===== src/rtl/match_event_recorder.sv =====
// match_event_recorder: timestamps "101" detector match pulses into a FWFT FIFO drained over valid/ready,
// with wrapping match counter, saturating drop counter and sticky overflow flag.
module match_event_recorder #(
    parameter int TS_W  = 16,
    parameter int DEPTH = 8,
    parameter int CNT_W = 8,
    localparam int AW   = $clog2(DEPTH)
) (
    input  logic             clk,
    input  logic             reset,
    input  logic             z,
    input  logic             en,
    input  logic             clr,
    output logic             out_valid,
    input  logic             out_ready,
    output logic [TS_W-1:0]  out_ts,
    output logic [AW:0]      level,
    output logic [CNT_W-1:0] match_cnt,
    output logic [CNT_W-1:0] drop_cnt,
    output logic             overflow
);
    logic [TS_W-1:0]  r_ts;
    logic [TS_W-1:0]  r_mem [DEPTH];
    logic [AW-1:0]    r_wp;
    logic [AW-1:0]    r_rp;
    logic [AW:0]      r_level;
    logic [CNT_W-1:0] r_match;
    logic [CNT_W-1:0] r_drop;
    logic             r_ovf;
    logic             w_ev;
    logic             w_pop;
    logic             w_full;
    logic             w_push;
    logic             w_drop;
    logic             w_drop_inc;
    always_comb begin
        w_ev       = z && en && !clr;
        w_pop      = out_valid && out_ready;
        w_full     = r_level == (AW+1)'(DEPTH);
        // a full FIFO still accepts when the head leaves in the same cycle
        w_push     = w_ev && (!w_full || w_pop);
        w_drop     = w_ev && !w_push;
        w_drop_inc = r_drop != '1;
    end
    always_ff @(posedge clk) begin
        if (reset)
            r_ts <= '0;
        else
            r_ts <= r_ts + 1'b1;
    end
    always_ff @(posedge clk) begin
        if (w_push)
            r_mem[r_wp] <= r_ts;
    end
    // pointer width equals log2(DEPTH), so the natural binary wrap is the modulo-DEPTH wrap
    always_ff @(posedge clk) begin
        if (reset || clr) begin
            r_wp    <= '0;
            r_rp    <= '0;
            r_level <= '0;
        end else begin
            if (w_push)
                r_wp <= r_wp + 1'b1;
            if (w_pop)
                r_rp <= r_rp + 1'b1;
            r_level <= r_level + (AW+1)'(w_push) - (AW+1)'(w_pop);
        end
    end
    always_ff @(posedge clk) begin
        if (reset || clr) begin
            r_match <= '0;
            r_drop  <= '0;
            r_ovf   <= 1'b0;
        end else begin
            if (w_ev)
                r_match <= r_match + 1'b1;
            if (w_drop) begin
                r_drop <= r_drop + CNT_W'(w_drop_inc);
                r_ovf  <= 1'b1;
            end
        end
    end
    always_comb begin
        out_valid = r_level != '0;
        out_ts    = out_valid ? r_mem[r_rp] : '0;
        level     = r_level;
        match_cnt = r_match;
        drop_cnt  = r_drop;
        overflow  = r_ovf;
    end
endmodule

===== config.mk =====
export PLATFORM = ihp-sg13g2
export DESIGN_NAME = match_event_recorder
export DESIGN_NICKNAME = d
export VERILOG_FILES = /design/src/rtl/match_event_recorder.sv
export SDC_FILE = /design/constraint.sdc
export NUM_CORES = 1
export LEC_CHECK = 0
export BUFFER_PORTS_ARGS = -buffer_cell sg13g2_buf_4
export CAP_MARGIN = 20
export CORE_ASPECT_RATIO = 0.9
export CORE_MARGIN = 20
export CORE_UTILIZATION = 54
export CTS_CLUSTER_DIAMETER = 100
export DETAILED_ROUTE_END_ITERATION = 10
export PLACE_DENSITY = 0.84
export SYNTH_ARGS = -nofsm -noshare
export SYNTH_HDL_FRONTEND = slang
export SYNTH_SLANG_ARGS = --single-unit

===== constraint.sdc =====
create_clock -name clk -period 1.15 [get_ports clk]
set_input_delay 0.0575 -clock clk [delete_from_list [all_inputs] [get_ports clk]]
set_output_delay 0.0575 -clock clk [all_outputs]
set_load 0.005 [all_outputs]

==> summary.txt, run 1 <==
Worst setup path
  – CP max FO: 5
  – Worst Setup Start Kind: flop
  – Crit path kind: reg2out
  – Required @ worst endpoint: about 1.1 ns
  – R2R Path End: r_mem[3][4]
  – Reg-to-reg startpoint: level[1]
  – R2R cell count: 8
  – CP Capture Type: primary output
  – Register-to-register setup slack: -0.10 ns
  – WP data arrival: about 1.3 ns

Floorplan
  – # IOs: 44
  – Die area: around 43000 um2
  – Die W: approximately 220 um
  – Placeable Area: 27150 um2
  – Row count: 41
  – Initial Util: a little under three fifths
  – Num tapcells: 0
  – Height of the die: between 150 and 200 um

Drt
  – DRT antenna net count: 0
  – Drt wl/cell: between 20 and 30 um
  – Final wirelength: 27940 um
  – Drc violations: 0
  – Via count: 5656
  – Initial DRT Pass Iterations: 4
  – DRT iter0 DRCs: about 220
  – Vias per Instance: about 5.8

Yosys
  – Cells after Synth: roughly 640
  – XOR/XNOR Fraction of Synth Area: around 2.5%
  – Compound-cell area share of the yosys netlist: ~2.7%
  – Cell Area, Synth: roughly 15000 um2
  – Sequential fraction of the synthesis area: about 57%
  – Post-synth cell types: 35
  – Post-synthesis mux area share: approximately a quarter
  – Simple-Gate Fraction of Synth Area: about 9.7%
  – Synthesized flop and latch total: ~170
  – Largest family of logic cells by synthesized area: multiplexers
  – Synth warnings: 1
  – Syn avg cell area: 23.40 um2

Timing
  – Final Cycle Share: 119.4%
  – Fmax: approximately 730 MHz
  – Min Hold Slack: roughly 0.032 ns
  – Fin. Hold Viols: 0
  – Final min period: approximately 1.4 ns
  – Post-Route Skew: about 0.0035 ns
  – Max-fanout violation count: 1
  – Final WS setup: -0.2228 ns
  – Worst Max-Slew Pin Slew: 0.2612 ns
  – Slew HR: between 80% and 90%
  – RSZ-0062 raised after global routing: yes
  – Final setup viols: 112
  – Final number of max-transition violations: 0

Global route
  – Grt total ovfl: 0
  – Global-route usage over all layers: under 10%
  – GR Layer Usage Metal3: around an eighth
  – Antenna violations before repair: 0
  – Largest net degree at the start of global routing: 17
  – Number of global-route vias before repair: about 5800
  – Metal4 usage: less than 1%
  – First-pass GRT wire length: slightly above 40000 um
  – Most used routing layer: Metal2
  – Metal2 usage: 20.74%

Pwr
  – Sw Ratio: approximately 15%
  – Leak: 635.6 nW
  – Net switching power: 2.204 mW
  – Reg power frac: a little under three fifths
  – Max VDD drop: roughly 7.9 mV
  – Tot Pwr: 14.76 mW
  – Combinational Power Share: approximately 2.2%
  – Pwr dens: 739.8 nW/um2
  – Int Pwr: between 10 and 15 mW
  – Clock network fraction of total power: between 40% and 50%

Clocking
  – CTS Sinks: approximately 170
  – CTS tree: done
  – Worst-path clk slew: approximately 0.030 ns
  – TritonCTS Buffers: 49
  – CTS max path bufs: 3
  – Clock Latency Late Sink: roughly 0.37 ns
  – H-tree depth: 5
  – Root buffer cell: buf_8

Cells and area
  – Antenna Diode Count: 0
  – Syn-to-layout area delta: 32.75%
  – # fillers: roughly 1000
  – Layout cell share with drive strength beyond 1: 20.04%
  – Cell Count, Final, Fillers Out: roughly 980
  – Nets: about 970

Min path
  – Hold_sp: clr
  – Worst Hold End: drop_cnt[0]
  – Hold-critical path depth: 5
  – HP Class: in2reg

Place
  – Place WS: -0.07054 ns
  – Gpl congestion: just over 0.5
  – PortBufs: 43
  – Post-DP HPWL: 17460 um
  – Number of cells after detailed placement: 880

Run status
  – Failing checks: max-fanout violations, negative setup slack
  – Status: finished, violations left

Flow run
  – # Max-Cap Violations: 0
registers in the layout, summed over array words and instances (netlist names), named ones only:
register	flops
level	4
r_mem	128
r_rp	3
r_wp	3
overflow	1
match_cnt	8
drop_cnt	8
r_ts	16
cell usage in the layout (no fill, tap or decap), types with 2 or more instances in the layout:
cell	synthesis	final
dfrbpq_2	0	6
nor4_2	1	3
nand3b_1	3	3
a21oi_1	29	13
nor2b_1	3	2
a21o_1	3	2
buf_8	4	61
or2_1	3	3
buf_2	13	15
nor3_2	1	3
and4_1	3	3
buf_16	0	28
a21oi_2	1	17
xnor2_1	18	18
and2_1	2	2
nor3_1	12	10
or4_1	2	2
o21ai_1	8	8
xor2_1	8	8
dfrbpq_1	174	168
mux4_1	32	32
or3_1	5	5
nand2_2	0	11
dlygate4sd3_1	0	4
nor2_1	38	38
inv_1	14	28
buf_4	8	48
tiehi	1	174
nand2_1	29	18
nor4_1	11	9
nand2b_1	18	18
and3_1	3	3
buf_1	39	57
nand3_1	10	10
mux2_1	129	129
nand4_1	14	14
through the flow:
step | setup TNS, ns | utilization (%) | instance area, um2
6_report | -5.961 | 73.46 | 19950
4_1_cts | -2.660 | 71.67 | 19460
2_1_floorplan | -0.02063 | - | 16330
3_3_place_gp | -0.3140 | 63.76 | 17310
3_5_place_dp | -1.838 | 63.76 | 17310
5_1_grt | -13.17 | 73.46 | 19950
worst max path at each step:
| stage | startpoint | to | depth (start not counted) | slack, ns |
|---|---|---|---|---|
| 5_1_grt | flop | out_ts[13] | 6 | -0.28 |
| 2_1_floorplan | level[1] | level[0] | 8 | -0.02 |
| 3_3_place_gp | clr | r_mem[0][8] | 8 | -0.03 |
| 3_5_place_dp | clr | r_mem[0][1] | 8 | -0.07 |
| 4_1_cts | flop | out_ts[7] | 6 | -0.18 |
| 6_report | flop | out_ts[13] | 6 | -0.22 |
critical path, stage by stage, from the launching register on:
cell      delay (ns)
dfrbpq_2        0.21
buf_8           0.10
buf_2           0.10
mux4_1          0.25
nand2_2         0.08
a21oi_2         0.10
buf_4           0.11
logic make-up after synthesis:
kind of cell / after synthesis
DFF: 174
muxes: 161
and+or+nand+nor: 159
buffers and inverters: 79
AOI/OAI and AO/OA: 42
xor gates and xnor gates: 26
other: 1
cell usage after synthesis, drive strengths merged:
cell	instances	area share (%)
a21o	3	0.25
a21oi	30	1.8
a221oi	1	0.097
and2	2	0.12
and3	3	0.25
and4	3	0.29
buf	64	4.1
dfrbpq	174	57
inv	15	0.58
mux2	129	16
mux4	32	8.1
nand2	29	1.4
nand2b	18	1.1
nand3	10	0.60
nand3b	3	0.25
nand4	14	1.0
nor2	39	1.9
nor2b	3	0.18
nor3	13	0.83
nor4	12	0.94
o21ai	8	0.48
or2	3	0.18
or3	5	0.42
or4	2	0.19
tiehi	1	0.048
xnor2	18	1.7
xor2	8	0.77
power groups by stage:
stage               registers, mW  clock network [mW]  logic, mW
detailed placement           8.34                   0      0.249
floorplan                    8.33                   0      0.187
finish                       8.27                6.16      0.331
global placement             8.34                   0      0.243
CTS                          8.27                6.17      0.280
global route                 8.27                6.45      0.363
per-layer routing:
layer	wire length, um	part of all wire [%]
Metal2	16000	57
Metal3	11290	40
Metal4	644	2.3
Metal5	0	0
repair_timing:
item	in CTS	in global routing
pin swaps	17	17
resized for setup	61	43
gates cloned	0	0
hold buffers	4	0
setup buffers	11	25
setup endpoints to repair	21	148
hold endpoints to repair	18	0
area by class of cell:
| type | instances | area (um2) | area share (%) |
|---|---|---|---|
| clock buffers | 49 | 1504 | 7.541 |
| clock inverters | 14 | 76.20 | 0.3821 |
| inverters | 15 | 87.09 | 0.4366 |
| multi-input cells | 388 | 5964 | 29.90 |
| flip-flops and latches | 174 | 8535 | 42.79 |
| tie cells | 174 | 1263 | 6.331 |
| repair buffers | 164 | 2517 | 12.62 |
Note: power is estimated with default switching activity, not from simulation.
==> run 2, diff against run 1 <==
--- a/config.mk
+++ b/config.mk
@@ -9,10 +9,10 @@
 export CAP_MARGIN = 20
 export CORE_ASPECT_RATIO = 0.9
 export CORE_MARGIN = 20
-export CORE_UTILIZATION = 54
+export CORE_UTILIZATION = 43
 export CTS_CLUSTER_DIAMETER = 100
 export DETAILED_ROUTE_END_ITERATION = 10
-export PLACE_DENSITY = 0.84
+export PLACE_DENSITY = 0.7
 export SYNTH_ARGS = -nofsm -noshare
 export SYNTH_HDL_FRONTEND = slang
 export SYNTH_SLANG_ARGS = --single-unit
==> run 2 against run 1 <==
The run still ends with max-fanout violations, negative setup slack unresolved. Setup slack better by 0.075 ns. Register-to-register slack better by 0.03 ns. Clock power hardly changed. Non-clock buffer count is 8 lower. Critical path type unchanged. Largest cell class unchanged. Highest routed layer unchanged.
==> summary.txt, run 2 (synthesized netlist as in run 1, its figures left out) <==
Run status
  – Status: finished, violations left
  – Failing checks: max-fanout violations, negative setup slack

Place
  – Number of cells after detailed placement: slightly below 900
  – Gpl congestion: 0.4962
  – Post-DP HPWL: ~17000 um
  – Place WS: -0.1615 ns
  – PortBufs: 43

Cells and area
  – Layout cell share with drive strength beyond 1: approximately a fifth
  – Reg with most FFs: r_mem
  – Max FFs per register: 128
  – Cell Count, Final, Fillers Out: 970
  – Commonest non-fill, non-tap cell in the layout: tiehi
  – Nets: about 960
  – # fillers: between 1500 and 2000
  – Top Registers: r_mem: 128 flops, r_ts: 16 flops
  – Antenna Diode Count: 0
  – Storage element area: around 8500 um2
  – Footprint of the multi-input gates: slightly below 6000 um2
  – Syn-to-layout area delta: 32.07%
  – Most frequent cells in the layout: tiehi (174), dfrbpq_1 (169), mux2_1 (129)

Clocking
  – Root buffer cell: buf_8
  – CTS max path bufs: 3
  – TritonCTS Buffers: 49
  – Worst-path clk slew: roughly 0.030 ns
  – H-tree depth: 5
  – Clock Latency Late Sink: 0.37 ns
  – CTS Sinks: around 170
  – CTS tree: done

Worst setup path
  – CP Capture Type: primary output
  – Worst Setup Start Kind: flop
  – Most numerous cell on the critical path: buf_8
  – Required @ worst endpoint: 1.09 ns
  – Crit path kind: reg2out
  – WP data arrival: between 1 and 1.5 ns
  – CP max FO: 5
  – Max incr delay on CP: around 0.23 ns
  – Crit-path cells: buf_8, buf_1, mux4_1, nand2_1, a21oi_2, buf_8
  – Slowest CP cell: mux4_1

Floorplan
  – Die area: a little over 50000 um2
  – Num tapcells: 0
  – # IOs: 44
  – Height of the die: 217.3 um
  – Die W: 237.0 um
  – Placeable Area: about 34000 um2
  – Initial Util: about 44%
  – Row count: 46

Drt
  – Drt wl/cell: between 20 and 30 um
  – Final wirelength: ~24000 um
  – Vias per Instance: ~5.5
  – Drc violations: 0
  – DRT antenna net count: 0
  – DRT iter0 DRCs: 220
  – Initial DRT Pass Iterations: 5
  – Via count: approximately 5300

Timing
  – Final number of max-transition violations: 0
  – Post-Route Skew: 0.007666 ns
  – Max-fanout violation count: 1
  – Worst Max-Slew Pin Slew: between 0.2 and 0.25 ns
  – Fmax: 770.5 MHz
  – Final min period: 1.298 ns
  – Fin. Hold Viols: 0
  – RSZ-0062 raised after global routing: yes
  – Final WS setup: -0.1478 ns
  – Final setup viols: roughly 110
  – Final Cycle Share: 112.9%
  – Slew HR: about nine tenths

Global route
  – Antenna violations before repair: 0
  – Largest net degree at the start of global routing: 17
  – First-pass GRT wire length: 38240 um
  – Grt total ovfl: 0
  – Number of global-route vias before repair: roughly 5800
  – Global-route usage over all layers: roughly 6.4%

Pwr
  – Pwr dens: 741.2 nW/um2
  – Leak: between 1000 and 1500 nW
  – Max VDD drop: 8.209 mV

Min path
  – HP Class: in2reg

Flow run
  – # Max-Cap Violations: 0
[run 2: per-stage QoR]
| stage | total power, mW | TNS [ns] | hold slack, ns | utilization [%] | instance area, um2 |
|---|---|---|---|---|---|
| 2_1_floorplan | 8.514 | -0.02063 | 0.1923 | - | 16330 |
| 3_3_place_gp | 8.578 | -6.277 | 0.2248 | 50.20 | 17180 |
| 3_5_place_dp | 8.583 | -7.718 | 0.2280 | 50.20 | 17180 |
| 4_1_cts | 14.75 | -2.368 | 0.02313 | 56.17 | 19220 |
| 5_1_grt | 15.09 | -13.49 | 0.03052 | 57.99 | 19840 |
| 6_report | 14.71 | -4.223 | 0.03202 | 57.99 | 19840 |
[run 2: layout make-up]
| cell class | instances | area share [%] |
|---|---|---|
| clock buffers | 49 | 7.580 |
| repair buffers | 156 | 12.16 |
| clock inverters | 14 | 0.3840 |
| inverters | 15 | 0.4389 |
| multi-input cells | 388 | 30.07 |
| flip-flops and latches | 174 | 43.00 |
| tie cells | 174 | 6.364 |
[run 2: layer usage]
layer   global-route usage, %  vias up  wire length (um)
Metal2                  14.34     2318             12730
Metal3                  11.23       65             11260
Metal1                      -     2920                 -
Metal5                      0        -                 0
Metal4                 0.1331        0               446
[run 2: critical path: cells and delay by family (launching register included)]
family | cells | cell delay [ns]
AO/OA/AOI/OAI | 1 | 0.08
buffers and inverters | 3 | 0.29
flip-flops | 1 | 0.21
multiplexers | 1 | 0.23
AND/OR/NAND/NOR | 1 | 0.05
[run 2: path summary, 6_finish.rpt]
path / start / to / slack [ns] / depth (start not counted)
worst min register to register: r_ts[0] / r_ts[0] / 0.31 / 1
worst max-delay path: flop / out_ts[0] / -0.15 / 6
worst max register to register: level[0] / r_mem[7][11] / -0.07 / 6
worst min-delay path: clr / drop_cnt[0] / 0.03 / 5
[run 2: power by group]
group / total, mW / internal (mW) / switching, mW
Sequential: 8.27 / 8.25 / 0.0189
Clock: 6.15 / 4.16 / 1.98
Combinational: 0.296 / 0.121 / 0.175
Total: 14.7 / 12.5 / 2.18
[run 2: timing repair]
item | in CTS | in global routing
endpoints found under the setup margin | 90 | 126
pin swaps | 18 | 23
endpoints found under the hold margin | 13 | 0
setup buffers | 9 | 15
hold buffers | 1 | 0
resized for setup | 56 | 59
==> run 3, diff against run 2 <==
--- a/config.mk
+++ b/config.mk
@@ -13,6 +13,7 @@
 export CTS_CLUSTER_DIAMETER = 100
 export DETAILED_ROUTE_END_ITERATION = 10
 export PLACE_DENSITY = 0.7
+export SETUP_SLACK_MARGIN = 0.4
 export SYNTH_ARGS = -nofsm -noshare
 export SYNTH_HDL_FRONTEND = slang
 export SYNTH_SLANG_ARGS = --single-unit
==> run 3 against run 2 <==
The flow still finishes with violations (max-fanout violations, negative setup slack). Setup slack got worse by 0.029 ns. Fmax shrank 2.2%. Critical path depth did not move. Sequential cell count unchanged. Clock skew is 0.0024 ns lower. Power increased by 0.70%. Global-route usage up 0.68 points. Sequential share of layout area fell by 2.0 points. Sequential power hardly changed. Die area is the same. Largest power group unchanged.
==> summary.txt, run 3 (synthesized netlist as in run 1, its figures left out) <==
Run status
  – Failing checks: max-fanout violations, negative setup slack
  – Status: finished, violations left

Worst setup path
  – Crit-path cells: buf_8, buf_8, mux4_1, nand2b_1, a21oi_2, buf_8
  – Required @ worst endpoint: ~1.1 ns
  – Max incr delay on CP: ~0.24 ns
  – WP data arrival: around 1.3 ns
  – R2R cell count: 8
  – Most numerous cell on the critical path: buf_8
  – Slowest CP cell: dfrbpq_2
  – CP max FO: 6
  – CP Capture Type: primary output
  – Worst Setup Start Kind: flop
  – Crit path kind: reg2out

Cells and area
  – Storage element area: between 8000 and 9000 um2
  – Layout cell share with drive strength beyond 1: between 20% and 30%
  – Footprint of the multi-input gates: a little over 6000 um2
  – Top Registers: r_mem: 128 flops, r_ts: 16 flops
  – Nets: between 1000 and 1500
  – Antenna Diode Count: 0
  – # fillers: between 1500 and 2000
  – Most frequent cells in the layout: tiehi (174), dfrbpq_1 (142), mux2_1 (129)
  – Commonest non-fill, non-tap cell in the layout: tiehi
  – Syn-to-layout area delta: 39.43%
  – Max FFs per register: 128
  – Reg with most FFs: r_mem

Clocking
  – Worst-path clk slew: 0.03 ns
  – TritonCTS Buffers: 49
  – H-tree depth: 5
  – CTS Sinks: 174
  – CTS tree: done
  – CTS max path bufs: 3
  – Root buffer cell: buf_8
  – Clock Latency Late Sink: 0.37 ns

Timing
  – Max-fanout violation count: 1
  – Fin. Hold Viols: 0
  – Post-Route Skew: between 0.005 and 0.006 ns
  – Final number of max-transition violations: 0
  – Final min period: between 1 and 1.5 ns
  – Final Cycle Share: 115.4%
  – Final setup viols: between 100 and 150
  – Fmax: 753.5 MHz
  – Final WS setup: -0.1771 ns
  – Slew HR: approximately nine tenths
  – RSZ-0062 raised after global routing: yes
  – Setup TNS: -8.488 ns
  – Worst Max-Slew Pin Slew: roughly 0.23 ns

Floorplan
  – Placeable Area: between 30000 and 40000 um2
  – Row count: 46
  – Die area: about 52000 um2
  – Height of the die: about 220 um
  – # IOs: 44
  – Initial Util: between 40% and 50%
  – Num tapcells: 0
  – Die W: between 200 and 250 um

Drt
  – Vias per Instance: 5.666
  – Drt wl/cell: roughly 28 um
  – Metal4 wire len: slightly below 500 um
  – Metal2 WL: between 15000 and 20000 um
  – Drc violations: 0
  – WL Metal3: roughly 12000 um
  – DRT antenna net count: 0
  – DRT iter0 DRCs: roughly 370
  – Via count: approximately 5700
  – Initial DRT Pass Iterations: 4
  – Final wirelength: about 28000 um

Pwr
  – Combinational Power Share: 2.5%
  – Reg power frac: a little under three fifths
  – Tot Pwr: approximately 15 mW
  – Clock network fraction of total power: 41.7%
  – Max VDD drop: between 10 and 15 mV
  – Net switching power: between 2 and 2.5 mW
  – Pwr dens: roughly 710 nW/um2
  – Leak: a little over 1000 nW
  – Sw Ratio: roughly 15%
  – Int Pwr: around 13 mW

Global route
  – Most used routing layer: Metal2
  – Antenna violations before repair: 0
  – Global-route usage over all layers: under 10%
  – Number of global-route vias before repair: slightly below 6000
  – GR Layer Usage Metal3: a little under an eighth
  – Grt total ovfl: 0
  – Metal4 usage: 0%
  – Largest net degree at the start of global routing: 17
  – Metal2 usage: 16.87%
  – First-pass GRT wire length: around 42000 um

Place
  – PortBufs: 43
  – Post-DP HPWL: 17700 um
  – Gpl congestion: between 0.4 and 0.5

Min path
  – HP Class: in2reg
  – Hold-critical path depth: 5

Flow run
  – # Max-Cap Violations: 0
run 3: changes by cell type in the layout (fill, tap and decap cells not counted), moves of 8 or more:
cell      change
dfrbpq_2     +27
dfrbpq_1     -27
buf_4         -8
buf_8        +25
buf_1         +8
run 3: what timing repair did:
item	in CTS	in global routing
setup buffers	43	19
hold buffers	2	0
endpoints found under the setup margin	202	204
pin swaps	44	33
gates resized for setup	148	58
hold endpoints to repair	10	0
run 3: final cells by class:
cell class | instances | share of cell area, %
sequential | 174 | 40.97
clock inverter | 14 | 0.3638
tie | 174 | 6.028
clock buffer | 49 | 7.180
multi-input combinational | 388 | 29.27
timing repair buffer | 193 | 15.65
inverter | 15 | 0.5370
run 3: path summary, 6_finish.rpt:
path,from,endpoint,slack (ns)
max,flop,out_ts[1],-0.18
min reg2reg,r_mem[4][9],r_mem[4][9],0.31
max reg2reg,level[2],r_mem[5][10],-0.09
min,z,match_cnt[7],0.03
run 3: worst max-delay path: cells and delay by family (launching register included):
kind | cells | cell delay [ns]
AO/OA/AOI/OAI | 1 | 0.10
buffers and inverters | 3 | 0.30
flip-flops | 1 | 0.24
multiplexers | 1 | 0.20
AND/OR/NAND/NOR | 1 | 0.07
run 3: per-layer routing:
layer	part of all wire, %	vias to the layer above
Metal3	43	86
Metal5	0	-
Metal1	-	2989
Metal4	1.7	0
Metal2	55	2631
run 3: power by group through the flow:
stage | combinational, mW | clock, mW | sequential, mW
after floorplan | 0.193 | 0 | 8.33
after global placement | 0.246 | 0 | 8.34
after detailed placement | 0.248 | 0 | 8.34
after CTS | 0.321 | 6.24 | 8.27
after global routing | 0.396 | 6.50 | 8.27
final | 0.364 | 6.18 | 8.27
run 3: stage by stage:
step | cell area, um2 | hold slack, ns | instances | util, % | worst slack [ns]
final | 20950 | 0.02566 | 1007 | 61.22 | -0.1771
after global routing | 20950 | 0.02598 | 1007 | 61.22 | -0.2771
after CTS | 20190 | 0.003674 | 988 | 59.00 | -0.2176
after detailed placement | 17290 | 0.2448 | 880 | 50.54 | -0.05123
after global placement | 17290 | 0.2360 | 880 | 50.54 | -0.02922
after floorplan | 16790 | 0.1923 | 815 | - | -0.01996
